===== src/rtl/ucode_dispatch_pkg.sv =====
// Shared definitions for the micro-op dispatch block: microcode field layout,
// functional-unit codes and dispatch FSM states.
package ucode_dispatch_pkg;

    localparam int WE_W         = 1;
    localparam int OP_W         = 4;
    localparam int FU_W         = 3;
    localparam int FLAGS_W      = 4;
    localparam int DEST_SRC_W   = 2;
    localparam int S1_SRC_W     = 2;
    localparam int IMM_S2_SRC_W = 2;
    localparam int IMM_W        = 16;

    // Fields packed MSB-first in ROM output order {WE,OP,FU,FLAGS,DEST_SRC,S1_SRC,IMM_S2_SRC,IMM}.
    localparam int IMM_LSB        = 0;
    localparam int IMM_S2_SRC_LSB = IMM_LSB + IMM_W;
    localparam int S1_SRC_LSB     = IMM_S2_SRC_LSB + IMM_S2_SRC_W;
    localparam int DEST_SRC_LSB   = S1_SRC_LSB + S1_SRC_W;
    localparam int FLAGS_LSB      = DEST_SRC_LSB + DEST_SRC_W;
    localparam int FU_LSB         = FLAGS_LSB + FLAGS_W;
    localparam int OP_LSB         = FU_LSB + FU_W;
    localparam int WE_LSB         = OP_LSB + OP_W;
    localparam int UCODE_WIDTH    = WE_LSB + WE_W;

    typedef enum logic [FU_W-1:0] {
        NOOP_FU    = 3'd0,
        ALU_FU     = 3'd1,
        MUL_FU     = 3'd2,
        DIV_FU     = 3'd3,
        LOGICAL_FU = 3'd4,
        MEM_FU     = 3'd5,
        BRANCH_FU  = 3'd6
    } fu_e;

    localparam int NUM_FU = 7;

    typedef struct packed {
        logic [WE_W-1:0]         we;
        logic [OP_W-1:0]         op;
        logic [FU_W-1:0]         fu;
        logic [FLAGS_W-1:0]      flags;
        logic [DEST_SRC_W-1:0]   dest_src;
        logic [S1_SRC_W-1:0]     s1_src;
        logic [IMM_S2_SRC_W-1:0] imm_s2_src;
        logic [IMM_W-1:0]        imm;
    } ucode_t;

    typedef enum logic {
        IDLE    = 1'b0,
        WAIT_BR = 1'b1
    } dispatch_state_e;

    // NOOP and out-of-range codes have no unit to go to; they are dropped.
    function automatic logic fu_dispatchable(input logic [FU_W-1:0] fu);
        return (fu != NOOP_FU) && (fu < FU_W'(NUM_FU));
    endfunction

endpackage


===== src/rtl/ucode_dispatch_fifo.sv =====
// In-order micro-op queue: power-of-two depth, occupancy count, and a
// synchronous flush that clears pointers and count.
module uop_fifo #(
    parameter int DEPTH_P = 4,
    parameter int WIDTH_P = 8
) (
    input  logic                       clk_i,
    input  logic                       reset_n_i,
    input  logic                       flush_i,
    input  logic                       push_i,
    input  logic                       pop_i,
    input  logic [WIDTH_P-1:0]         wdata_i,
    output logic [WIDTH_P-1:0]         rdata_o,
    output logic [$clog2(DEPTH_P):0]   count_o,
    output logic                       empty_o
);

    localparam int PTR_W = $clog2(DEPTH_P);
    localparam int CNT_W = PTR_W + 1;

    logic [WIDTH_P-1:0] mem_q [DEPTH_P];
    logic [PTR_W-1:0]   wr_ptr_q, wr_ptr_d;
    logic [PTR_W-1:0]   rd_ptr_q, rd_ptr_d;
    logic [CNT_W-1:0]   count_q, count_d;
    logic               full, empty, do_push, do_pop;

    assign full    = (count_q == CNT_W'(DEPTH_P));
    assign empty   = (count_q == '0);
    assign do_push = push_i & ~full;
    assign do_pop  = pop_i & ~empty;

    // NOTE: every variable written in always_comb gets a default first, so no path leaves it unassigned and no latch is inferred.
    always_comb begin
        wr_ptr_d = wr_ptr_q;
        rd_ptr_d = rd_ptr_q;
        count_d  = count_q;
        if (flush_i) begin
            wr_ptr_d = '0;
            rd_ptr_d = '0;
            count_d  = '0;
        end else begin
            if (do_push) wr_ptr_d = wr_ptr_q + PTR_W'(1);
            if (do_pop)  rd_ptr_d = rd_ptr_q + PTR_W'(1);
            count_d = count_q + CNT_W'(do_push) - CNT_W'(do_pop);
        end
    end

    // NOTE: sequential state uses non-blocking assignments so every flop samples pre-edge values regardless of block order.
    always_ff @(posedge clk_i or negedge reset_n_i) begin
        if (!reset_n_i) begin
            wr_ptr_q <= '0;
            rd_ptr_q <= '0;
            count_q  <= '0;
        end else begin
            wr_ptr_q <= wr_ptr_d;
            rd_ptr_q <= rd_ptr_d;
            count_q  <= count_d;
        end
    end

    // NOTE: storage is deliberately not reset; an entry is only ever read after it was written, and the empty flag masks stale data.
    always_ff @(posedge clk_i) begin
        if (do_push && !flush_i) mem_q[wr_ptr_q] <= wdata_i;
    end

    assign rdata_o = mem_q[rd_ptr_q];
    assign count_o = count_q;
    assign empty_o = empty;

endmodule


===== src/rtl/ucode_dispatch.sv =====
// Decode-side consumer: queues micro-ops, drops NOOPs at the head, issues the
// head to its functional unit, and stalls dispatch while a branch is unresolved.
module ucode_dispatch
    import ucode_dispatch_pkg::*;
#(
    parameter int DEPTH_P       = 4,
    parameter int UCODE_WIDTH_P = UCODE_WIDTH,
    parameter int PC_WIDTH_P    = 32
) (
    input  logic                     clk_i,
    input  logic                     reset_n_i,
    input  logic                     uop_v_i,
    output logic                     uop_ready_o,
    input  logic [UCODE_WIDTH_P-1:0] ucode_i,
    input  logic [15:0]              instr_i,
    input  logic [PC_WIDTH_P-1:0]    pc_i,
    input  logic                     flush_i,
    input  logic [NUM_FU-1:0]        fu_ready_i,
    output logic [NUM_FU-1:0]        issue_v_o,
    output logic [UCODE_WIDTH_P-1:0] issue_ucode_o,
    output logic [15:0]              issue_instr_o,
    output logic [PC_WIDTH_P-1:0]    issue_pc_o,
    input  logic                     br_resolved_i,
    output logic                     empty_o
);

    localparam int ENTRY_W = UCODE_WIDTH_P + 16 + PC_WIDTH_P;
    localparam int CNT_W   = $clog2(DEPTH_P) + 1;

    dispatch_state_e          state_q, state_d;
    logic [ENTRY_W-1:0]       head;
    logic [CNT_W-1:0]         count;
    logic                     empty;
    logic [UCODE_WIDTH_P-1:0] head_ucode;
    logic [15:0]              head_instr;
    logic [PC_WIDTH_P-1:0]    head_pc;
    logic [FU_W-1:0]          head_fu;
    logic                     can_dispatch, drop, fire, enq, deq;

    uop_fifo #(
        .DEPTH_P (DEPTH_P),
        .WIDTH_P (ENTRY_W)
    ) u_fifo (
        .clk_i     (clk_i),
        .reset_n_i (reset_n_i),
        .flush_i   (flush_i),
        .push_i    (enq),
        .pop_i     (deq),
        .wdata_i   ({ucode_i, instr_i, pc_i}),
        .rdata_o   (head),
        .count_o   (count),
        .empty_o   (empty)
    );

    assign {head_ucode, head_instr, head_pc} = head;
    assign head_fu = head_ucode[FU_LSB +: FU_W];

    // Ready comes from the registered count only; a same-cycle dequeue never frees a slot early.
    assign uop_ready_o = (count != CNT_W'(DEPTH_P));
    assign enq         = uop_v_i & uop_ready_o & ~flush_i;

    assign can_dispatch = ~empty & (state_q == IDLE);
    assign drop         = can_dispatch & ~fu_dispatchable(head_fu);

    always_comb begin
        issue_v_o = '0;
        for (int i = 1; i < NUM_FU; i++) begin
            issue_v_o[i] = can_dispatch && (head_fu == FU_W'(i));
        end
    end

    assign fire = |(issue_v_o & fu_ready_i);
    assign deq  = drop | fire;

    always_comb begin
        state_d = state_q;
        case (state_q)
            IDLE:    if (fire && head_fu == BRANCH_FU) state_d = WAIT_BR;
            WAIT_BR: if (br_resolved_i)                state_d = IDLE;
        endcase
        if (flush_i) state_d = IDLE;
    end

    always_ff @(posedge clk_i or negedge reset_n_i) begin
        if (!reset_n_i) state_q <= IDLE;
        else            state_q <= state_d;
    end

    assign issue_ucode_o = empty ? '0 : head_ucode;
    assign issue_instr_o = empty ? '0 : head_instr;
    assign issue_pc_o    = empty ? '0 : head_pc;
    assign empty_o       = empty;

endmodule


===== config.mk =====
export PLATFORM = ihp-sg13g2
export DESIGN_NAME = ucode_dispatch
export DESIGN_NICKNAME = d
export VERILOG_FILES = /design/src/rtl/ucode_dispatch_pkg.sv /design/src/rtl/ucode_dispatch_fifo.sv /design/src/rtl/ucode_dispatch.sv
export SDC_FILE = /design/constraint.sdc
export NUM_CORES = 1
export LEC_CHECK = 0
export BUFFER_PORTS_ARGS = -buffer_cell sg13g2_buf_2
export CAP_MARGIN = 30
export CORE_ASPECT_RATIO = 1.75
export CORE_MARGIN = 20
export CORE_UTILIZATION = 35
export DETAILED_ROUTE_END_ITERATION = 6
export GPL_TIMING_DRIVEN = 0
export PLACE_DENSITY = 0.62
export SYNTH_ARGS = -nofsm -noshare
export SYNTH_HDL_FRONTEND = slang
export SYNTH_SLANG_ARGS = --single-unit

===== constraint.sdc =====
create_clock -name clk_i -period 3.5 [get_ports clk_i]
set_clock_uncertainty 0.1 [all_clocks]
set_input_delay 0.7 -clock clk_i [delete_from_list [all_inputs] [get_ports clk_i]]
set_output_delay 0.7 -clock clk_i [all_outputs]
set_load 0.01 [all_outputs]

==> results.toml, run 1 <==
[min_path]
whs_path_depth = 1
min_path_type = "flop to flop"
min_from = "u_fifo.mem_q[0][66]"
min_to = "u_fifo.mem_q[0][66]"

[pwr]
p_clk_share_pct = 25.5
finalPower_w = 0.01395
p_switching_w = 0.002847
internal-power_w = 0.01110
comb_power_share_pct = 22.1
cellPowerDensity_mw_per_mm2 = 393.7
ir_drop_mv = 3.907
p_leak_nw = 3023
switching_share_pct = 20.41
power.share.sequential_pct = 52.4

[run]
maxCapViolCount = 0

[cells_and_area]
n_fill_cell = 4474
final_core_util_pct = 44.57
area_growth_pct = 24.99
layout_common_cells = "336 x dfrbpq_1, 328 x mux2_1, 328 x tiehi"
seqCellArea_sq_mm = 0.01646
nets = 1706
multi_input_area_sq_mm = 0.01057
final_common_cell = "dfrbpq_1"
drive_gt1_share_pct = 19.00
antenna_cells = 0

[synth]
synth.avg_cell_area_sq_um = 28.78
ys_types = 32
yosysWarningCount = 1
syn-cell-area_sq_mm = 0.02834
ys_ff_latch = 336
synthCells = 985
synth_top_cell_by_area = "dfrbpq_1"
yosysSeqAreaShare_pct = 58.07
synth_top_area_share_pct = 58.07
synth_area_leaders = "dfrbpq_1 58%, mux2_1 21%, mux4_1 11%"

[outcome]
status = "finished clean"

[clock_network]
numCtsBuffers = 51
cts_setup_buffers = 0
clkLatencyLatePin_ns = 0.28
clk_path_buf_depth = 3
htree_levels = 3
path_clk_slew_ns = 0.02
cts.sinks = 336
root_buffer = "buf_16"
cts_tree = "built"

[timing]
hold-worst-slack_ns = 0.2144
fin_crit_ns = 3.142
setup_slack_ns = 0.3579
fmax_mhz = 318.3
slew_headroom_pct = 78.06
setup_viol = 0
fin_crit_sh_pct = 89.77
finalSetupTns_ns = 0
drv_fanout = 0
slew_viol_final = 0
hold_viol_final = 0
rsz0062_at_grt = "false"
worstMarginPinSlew_ns = 0.5501

[drt]
post-route-drc-count = 0
ant_nets = 0
vias = 9102
drtPass1Iterations = 4
post_drt_wl_per_cell_um = 35.20
drt_iter0_drc = 349
viasPerCell = 5.632
totalWireLength_um = 56890

[setup_path]
reg2reg_slack_ns = 1.13
crit_path_frequent_cell = "buf_2"
critPathLaunchType = "flop"
rr_startpoint = "u_fifo.count_o[0]"
cpMaxStageDelayCell = "buf_1"
worst-path-buf-inv = 8
arrival_ns = 2.34
cp.required_ns = 2.70
reg2regPathDepth = 13
slowest_delay_ns = 0.26
path_max_fanout = 8
r2r_end = "u_fifo.mem_q[2][75]"
path_cells = "buf_8 > buf_4 > buf_1 > buf_4 > buf_2 > buf_2 > buf_2 > mux4_1 > nor2b_1 > buf_2"
crit_family = "buffers and inverters"
worst_setup_path_end_kind = "output port"
critPathKind = "flop to output port"

[global_routing]
grt_max_degree = 9
antenna_found_initial = 0
grt_util_all_layers_pct = 7.063
grt_pass1_wl_um = 83610
grt_overflow = 0
grt_pass1_vias = 10430

[die]
die-area_sq_mm = 0.1062
core_area_sq_mm = 0.07948
n_tap_cell = 0
start_util_pct = 35.66
die_w_um = 255.1
rows = 98
io_pins = 185
die_h_um = 416.5

[placed_design]
dpl.hpwl_um = 43940
gp_congestion = 0.5299
io_buffers = 181
dp_slack_ns = 0.1614
[layout make-up]
| class | count | share of cell area, % |
|---|---|---|
| flip-flops and latches | 336 | 46.46 |
| clock buffers | 57 | 7.298 |
| inverters | 7 | 0.1127 |
| tie cells | 329 | 6.740 |
| repair buffers | 247 | 5.997 |
| plain buffers | 75 | 3.549 |
| multi-input cells | 565 | 29.84 |
[registers in the layout, summed over array words and instances (netlist names)]
name,cells
state_q,1
u_fifo.rd_ptr_q,2
u_fifo.count_o,3
u_fifo.wr_ptr_q,2
u_fifo.mem_q,328
[cells by family (layout without fill, tap and decap cells)]
| group | after synthesis | count (layout) | synth area share [%] |
|---|---|---|---|
| AOI/OAI and AO/OA | 17 | 17 | 0.6465 |
| xor gates and xnor gates | 4 | 4 | 0.2048 |
| buffers and inverters | 82 | 386 | 4.577 |
| DFF | 336 | 336 | 58.07 |
| muxes | 410 | 410 | 32.02 |
| other | 2 | 329 | 0.05121 |
| and+or+nand+nor | 134 | 134 | 4.430 |
[stage by stage]
step / cells / cell area (sq um)
global placement: 1493 / 32360
detailed placement: 1559 / 32840
floorplan: 1312 / 30720
global route: 1616 / 35430
finish: 1616 / 35430
CTS: 1616 / 35430
[layer usage]
layer,up-vias,routed length (um),GRT usage [%],part of all wire (%)
Metal1,4896,-,-,-
Metal2,4180,31820,17.90,56
Metal3,26,24960,11.07,44
Metal4,0,117,0,0.21
Metal5,-,0,0,0
[power by group through the flow]
stage               Clock [W]  Sequential [W]  Combinational (W)
floorplan                   0         0.00718            0.00216
global placement            0         0.00731            0.00303
detailed placement          0         0.00735            0.00315
CTS                   0.00361         0.00731            0.00317
global route          0.00374         0.00739            0.00338
finish                0.00356         0.00730            0.00309
[worst max-delay path by stage]
stage                                  start               end  slack (ns)  cells after the start
after global routing      u_fifo.rd_ptr_q[0]    issue_pc_o[23]        0.13                     10
final                     u_fifo.rd_ptr_q[0]    issue_pc_o[23]        0.36                     10
after CTS                 u_fifo.rd_ptr_q[0]    issue_pc_o[23]        0.03                     10
after global placement    u_fifo.rd_ptr_q[1]  issue_instr_o[9]        1.06                      6
after detailed placement  u_fifo.rd_ptr_q[0]    issue_pc_o[23]        0.16                     10
after floorplan           u_fifo.rd_ptr_q[0]    issue_pc_o[21]        1.59                      6
[synthesized netlist by cell type (all sizes together)]
cell type / n
dfrbpq: 336
mux2: 328
nor2b: 84
mux4: 82
buf: 75
nor2: 13
nand2: 10
nor3: 8
inv: 7
a21oi: 6
o21ai: 6
nand2b: 5
and2: 4
nand3: 4
xnor2: 4
a221oi: 3
a21o: 2
and3: 2
or3: 2
and4: 1
nand3b: 1
tiehi: 1
tielo: 1
[timing repair]
item                                    CTS  global route
pin swaps                                 0             0
gates resized for setup                   1             1
hold buffers                              0             0
endpoints found under the setup margin    8             4
Note: power is estimated with default switching activity, not from simulation.
==> run 2, diff against run 1 <==
ABC_AREA = 1   (was unset)
CORE_UTILIZATION = 45   (was 35)
PLACE_DENSITY = 0.75   (was 0.62)
==> run 2 against run 1 <==
Cell area up 3.5%. Clock power about the same. Core utilization up 13 points. Final cell count up 60%. Combinational power up 50%. Worst hold slack worse by 0.030 ns. Fmax up 6.2%.
==> results.toml, run 2 <==
[synth]
yosys-top-cells-count = "410 x o21ai_1, 350 x nand2_1, 336 x dfrbpq_1"
synth_top_cell_by_area = "dfrbpq_1"
synth_compound_area_share_pct = 17.95
yosysMostFrequentCell = "o21ai_1"
yosysWarningCount = 1
synth.avg_cell_area_sq_um = 15.49
ys_types = 25
synthCells = 1879
synth-main-ff-cell = "dfrbpq_1"
synth-simple-area-share_pct = 17.96
synth_area_leaders = "dfrbpq_1 57%, o21ai_1 13%, nand2_1 8.7%"
syn-cell-area_sq_mm = 0.02910
synthMuxAreaShare_pct = 0.06235
synth_top_area_share_pct = 56.57
synthXorXnorAreaFrac_pct = 0.09976
yosysSeqAreaShare_pct = 56.57
synth_comb_area_leader = "simple AND/OR/NAND/NOR gates"
ys_ff_latch = 336

[cells_and_area]
antenna_cells = 0
largest_reg_flops = 328
layout_common_cells = "410 x o21ai_1, 350 x nand2_1, 336 x dfrbpq_1"
stdcell_count = 2579
nets = 2669
n_fill_cell = 3465
area_growth_pct = 26.05
largest_register = "u_fifo.mem_q"
final_common_cell = "o21ai_1"
drive_gt1_share_pct = 10.31

[timing]
rsz0062_at_grt = "false"
setup_viol = 0
fin_crit_ns = 2.959
fmax_mhz = 338.0
hold_viol_final = 0
hold-worst-slack_ns = 0.1847
setup_slack_ns = 0.5413
slew_viol_final = 0
fin_crit_sh_pct = 84.53
finalSetupTns_ns = 0
drv_fanout = 0
worstMarginPinSlew_ns = 0.3707
slew_headroom_pct = 85.21

[die]
die_h_um = 376.4
core_area_sq_mm = 0.06387
die-area_sq_mm = 0.08741
n_tap_cell = 0
io_pins = 185
start_util_pct = 45.56
rows = 88
die_w_um = 232.2

[setup_path]
critPathLaunchType = "flop"
reg2reg_slack_ns = 1.47
path_cells = "buf_16 > inv_8 > buf_1 > buf_1 > buf_1 > buf_1 > buf_1 > nand2b_1 > nand3_1 > a21oi_1 > buf_2"
r2r_end = "u_fifo.mem_q[3][77]"
crit_cells = 11
critPathKind = "flop to output port"
reg2regPathDepth = 12
slowest_delay_ns = 0.30
crit_path_frequent_cell = "buf_1"
worst-path-buf-inv = 8
worst_setup_path_end_kind = "output port"
rr_startpoint = "u_fifo.count_o[1]"
cpMaxStageDelayCell = "buf_1"
cp.required_ns = 2.70
crit_family = "buffers and inverters"
path_max_fanout = 8
arrival_ns = 2.16

[clock_network]
root_buffer = "buf_16"
cts.sinks = 336
numCtsBuffers = 51
ctsResizeCount = 0
clk_path_buf_depth = 3
htree_levels = 3
path_clk_slew_ns = 0.02
clkLatencyLatePin_ns = 0.27
hold_buffers = 0
cts_tree = "built"
cts_setup_buffers = 0

[placed_design]
dp_slack_ns = 0.8571
dp_cells = 2522
gp_congestion = 0.5268
io_buffers = 181
dpl.hpwl_um = 59790

[min_path]
min_path_type = "flop to flop"
min_from = "u_fifo.mem_q[2][8]"
whs_path_depth = 2
min_to = "u_fifo.mem_q[2][8]"

[global_routing]
grt_util_all_layers_pct = 11.14
grt_pass1_vias = 14900
grt_use_metal4_pct = 0.5781
busiest_layer = "Metal2"
grt_use_metal2_pct = 30.00
grt_max_degree = 9
grt_overflow = 0
antenna_found_initial = 0
grt_pass1_wl_um = 111200
grtUsagemetal3_pct = 15.60

[run]
maxCapViolCount = 0

[drt]
ant_nets = 0
drt_iter0_drc = 1063
post_drt_wl_per_cell_um = 29.39
metal3WireLength_um = 30110
viasPerCell = 5.903
vias = 15220
drtPass1Iterations = 5
post-route-drc-count = 0
totalWireLength_um = 75790
metal4RoutedLength_um = 5747
metal2Wirelength_um = 39920

[outcome]
status = "finished clean"

[pwr]
p_leak_nw = 1914
ir_drop_mv = 20.34
cellPowerDensity_mw_per_mm2 = 446.7
run 2: logic make-up after synthesis:
logic type,after synthesis
multiplexers,1
other,2
buffers and inverters,319
AND/OR/NAND/NOR,645
flip-flops,336
XOR/XNOR,2
AO/OA/AOI/OAI,574
run 2: worst max-delay path by stage:
stage,start,end
2_1_floorplan,flush_i,u_fifo.mem_q[2][32]
3_3_place_gp,u_fifo.count_o[1],issue_pc_o[0]
3_5_place_dp,u_fifo.rd_ptr_q[1],issue_instr_o[7]
4_1_cts,u_fifo.rd_ptr_q[0],issue_instr_o[15]
5_1_grt,u_fifo.rd_ptr_q[0],issue_instr_o[15]
6_report,u_fifo.rd_ptr_q[0],issue_ucode_o[4]
run 2: layout make-up:
class / instances / area [sq um] / area share (%)
Buffer: 142 / 1139 / 3.106
Clock buffer: 57 / 2586 / 7.049
Inverter: 177 / 987.0 / 2.691
Multi-Input combinational cell: 1222 / 10500 / 28.62
Sequential cell: 336 / 16460 / 44.88
Tie cell: 329 / 2388 / 6.510
Timing Repair Buffer: 316 / 2622 / 7.148
run 2: report_power, final:
group          internal, W  switching (W)
clock network      0.00237        0.00118
logic              0.00182        0.00281
registers          0.00764       0.000559
total               0.0118        0.00455
run 2: through the flow:
stage	instance area, sq um	utilization [%]	total power [W]
6_report	36680	57.43	0.01638
4_1_cts	36680	57.43	0.01637
3_5_place_dp	34090	53.38	0.01281
5_1_grt	36680	57.43	0.01713
2_1_floorplan	31470	-	0.01083
3_3_place_gp	33110	51.85	0.01239
run 2: metal layers:
layer   vias up  share of wire, %
Metal5        -             0.016
Metal4        4               7.6
Metal3      715                40
Metal2     7051                53
Metal1     7453                 -
run 2: worst reg2reg max path, delay by kind of cell, from the launching register on:
family	cells	stage delay [ns]
simple gates	6	0.55
flops	1	0.21
buf+inv	5	0.99
compound gates	1	0.06
==> run 3, diff against run 2 <==
ABC_AREA = 0   (was 1)
clock period = 3 ns   (was 3.5 ns; I/O delays follow)
==> run 3 against run 2 <==
Clock power is 16% higher. Routed wire length is 27% lower. Global-route usage is 2.6 points lower. Clock-buffer cell count stayed put. Sequential power is 3.9% higher. Worst setup slack worse by 0.37 ns. Combinational power is 22% lower. Register-to-register slack worse by 0.82 ns. Flip-flop and latch count stayed put. First-iteration DRC count is 66% lower. Cell area is 3.4% lower. Critical path type unchanged. Largest cell class unchanged.
==> results.toml, run 3 (synthesis results as in run 1) <==
[die]
die-area_sq_mm = 0.08546
n_tap_cell = 0
rows = 87
die_w_um = 229.7
core_area_sq_mm = 0.06219
start_util_pct = 45.57
die_h_um = 372.0
io_pins = 185

[drt]
totalWireLength_um = 55010
vias = 9210
ant_nets = 0
post_drt_wl_per_cell_um = 34.04
post-route-drc-count = 0
drtPass1Iterations = 6
viasPerCell = 5.699
drt_iter0_drc = 361

[clock_network]
cts_tree = "built"
numCtsBuffers = 51
path_clk_slew_ns = 0.02
clk_path_buf_depth = 3
root_buffer = "buf_16"
hold_buffers = 0
clkLatencyLatePin_ns = 0.28
htree_levels = 3
cts_setup_buffers = 0
cts.sinks = 336

[setup_path]
path_max_fanout = 8
cp.required_ns = 2.30
critPathLaunchType = "flop"
worst_setup_path_end_kind = "output port"
arrival_ns = 2.13
critPathKind = "flop to output port"

[cells_and_area]
layout_common_cells = "336 x dfrbpq_1, 328 x mux2_1, 328 x tiehi"
nets = 1706
antenna_cells = 0
final_common_cell = "dfrbpq_1"
largest_register = "u_fifo.mem_q"
area_growth_pct = 25.02
n_fill_cell = 3092
largest_reg_flops = 328
drive_gt1_share_pct = 19.12

[global_routing]
grt_max_degree = 9
grt_overflow = 0
grt_util_all_layers_pct = 8.511
grt_pass1_vias = 10390
grt_pass1_wl_um = 81200
antenna_found_initial = 0

[pwr]
cellPowerDensity_mw_per_mm2 = 458.2
ir_drop_mv = 5.870
p_leak_nw = 1946

[placed_design]
dpl.hpwl_um = 42470
io_buffers = 181
gp_congestion = 0.5280

[timing]
hold-worst-slack_ns = 0.2141
worstMarginPinSlew_ns = 0.5208
drv_fanout = 0
rsz0062_at_grt = "false"
fin_crit_sh_pct = 94.23
fmax_mhz = 353.8
slew_headroom_pct = 79.23
finalSetupTns_ns = 0
hold_viol_final = 0
slew_viol_final = 0
setup_viol = 0
fin_crit_ns = 2.827

[min_path]
min_path_type = "flop to flop"

[run]
maxCapViolCount = 0

[outcome]
status = "finished clean"
run 3: cell count changes in the layout (fill, tap and decap cells not counted), sizes merged, moves of 79 or more:
cell	before	now
mux4	0	82
nand3	97	4
o21ai	410	6
a21oi	164	6
nand2	359	10
nor2b	5	84
nand2b	162	5
mux2	1	328
buf	515	379
inv	177	7
run 3: area by class of cell:
class | count | area, sq um | area share (%)
clock buffers | 57 | 2586 | 7.296
flip-flops and latches | 336 | 16460 | 46.45
plain buffers | 75 | 1257 | 3.548
inverters | 7 | 39.92 | 0.1126
tie cells | 329 | 2388 | 6.738
multi-input cells | 565 | 10570 | 29.83
repair buffers | 247 | 2134 | 6.021
run 3: critical path, cell delays in order, from the launching register on:
cell      delay, ns
dfrbpq_1       0.18
buf_8          0.08
buf_4          0.10
buf_2          0.16
buf_4          0.16
buf_2          0.23
buf_2          0.22
buf_4          0.21
mux4_1         0.31
nor2b_1        0.10
buf_2          0.09
run 3: power by group:
part / switching (W) / total, W / internal (W)
Clock: 0.00135 / 0.00411 / 0.00276
Sequential: 0.000489 / 0.00852 / 0.00803
Combinational: 0.00145 / 0.00360 / 0.00215
run 3: per-stage QoR:
stage	total power [W]	utilization (%)	cells	setup slack (ns)	instance area [sq um]
6_report	0.01624	56.98	1616	0.1732	35440
5_1_grt	0.01687	56.98	1616	0.003331	35440
4_1_cts	0.01636	56.97	1616	0.004518	35430
3_5_place_dp	0.01221	52.80	1559	-0.1842	32840
3_3_place_gp	0.01200	52.03	1493	0.7604	32360
2_1_floorplan	0.01090	-	1312	1.187	30720
run 3: repair_timing:
action / CTS / global route
resized for setup: 3 / 2
setup endpoints to repair: 8 / 9
gates cloned: 0 / 0
pin swaps: 0 / 0
run 3: final timing paths:
check,slack (ns),depth (start not counted),to,from
hold reg to reg,0.21,1,u_fifo.mem_q[3][20],u_fifo.mem_q[3][20]
max in group asynchronous,2.28,1,state_q,reset_n_i
min in group asynchronous,0.50,1,u_fifo.wr_ptr_q[1],reset_n_i
setup reg to reg,0.65,13,u_fifo.mem_q[2][76],u_fifo.count_o[1]
setup / recovery,0.17,10,issue_pc_o[21],u_fifo.rd_ptr_q[0]
hold / removal,0.21,1,u_fifo.mem_q[3][20],u_fifo.mem_q[3][20]
run 3: per-layer routing:
| layer | up-vias | wire [um] | global-route usage [%] |
|---|---|---|---|
| Metal1 | 4900 | - | - |
| Metal2 | 4238 | 30890 | 21.97 |
| Metal3 | 72 | 23560 | 12.93 |
| Metal4 | 0 | 559 | 0 |
| Metal5 | - | 0 | 0 |
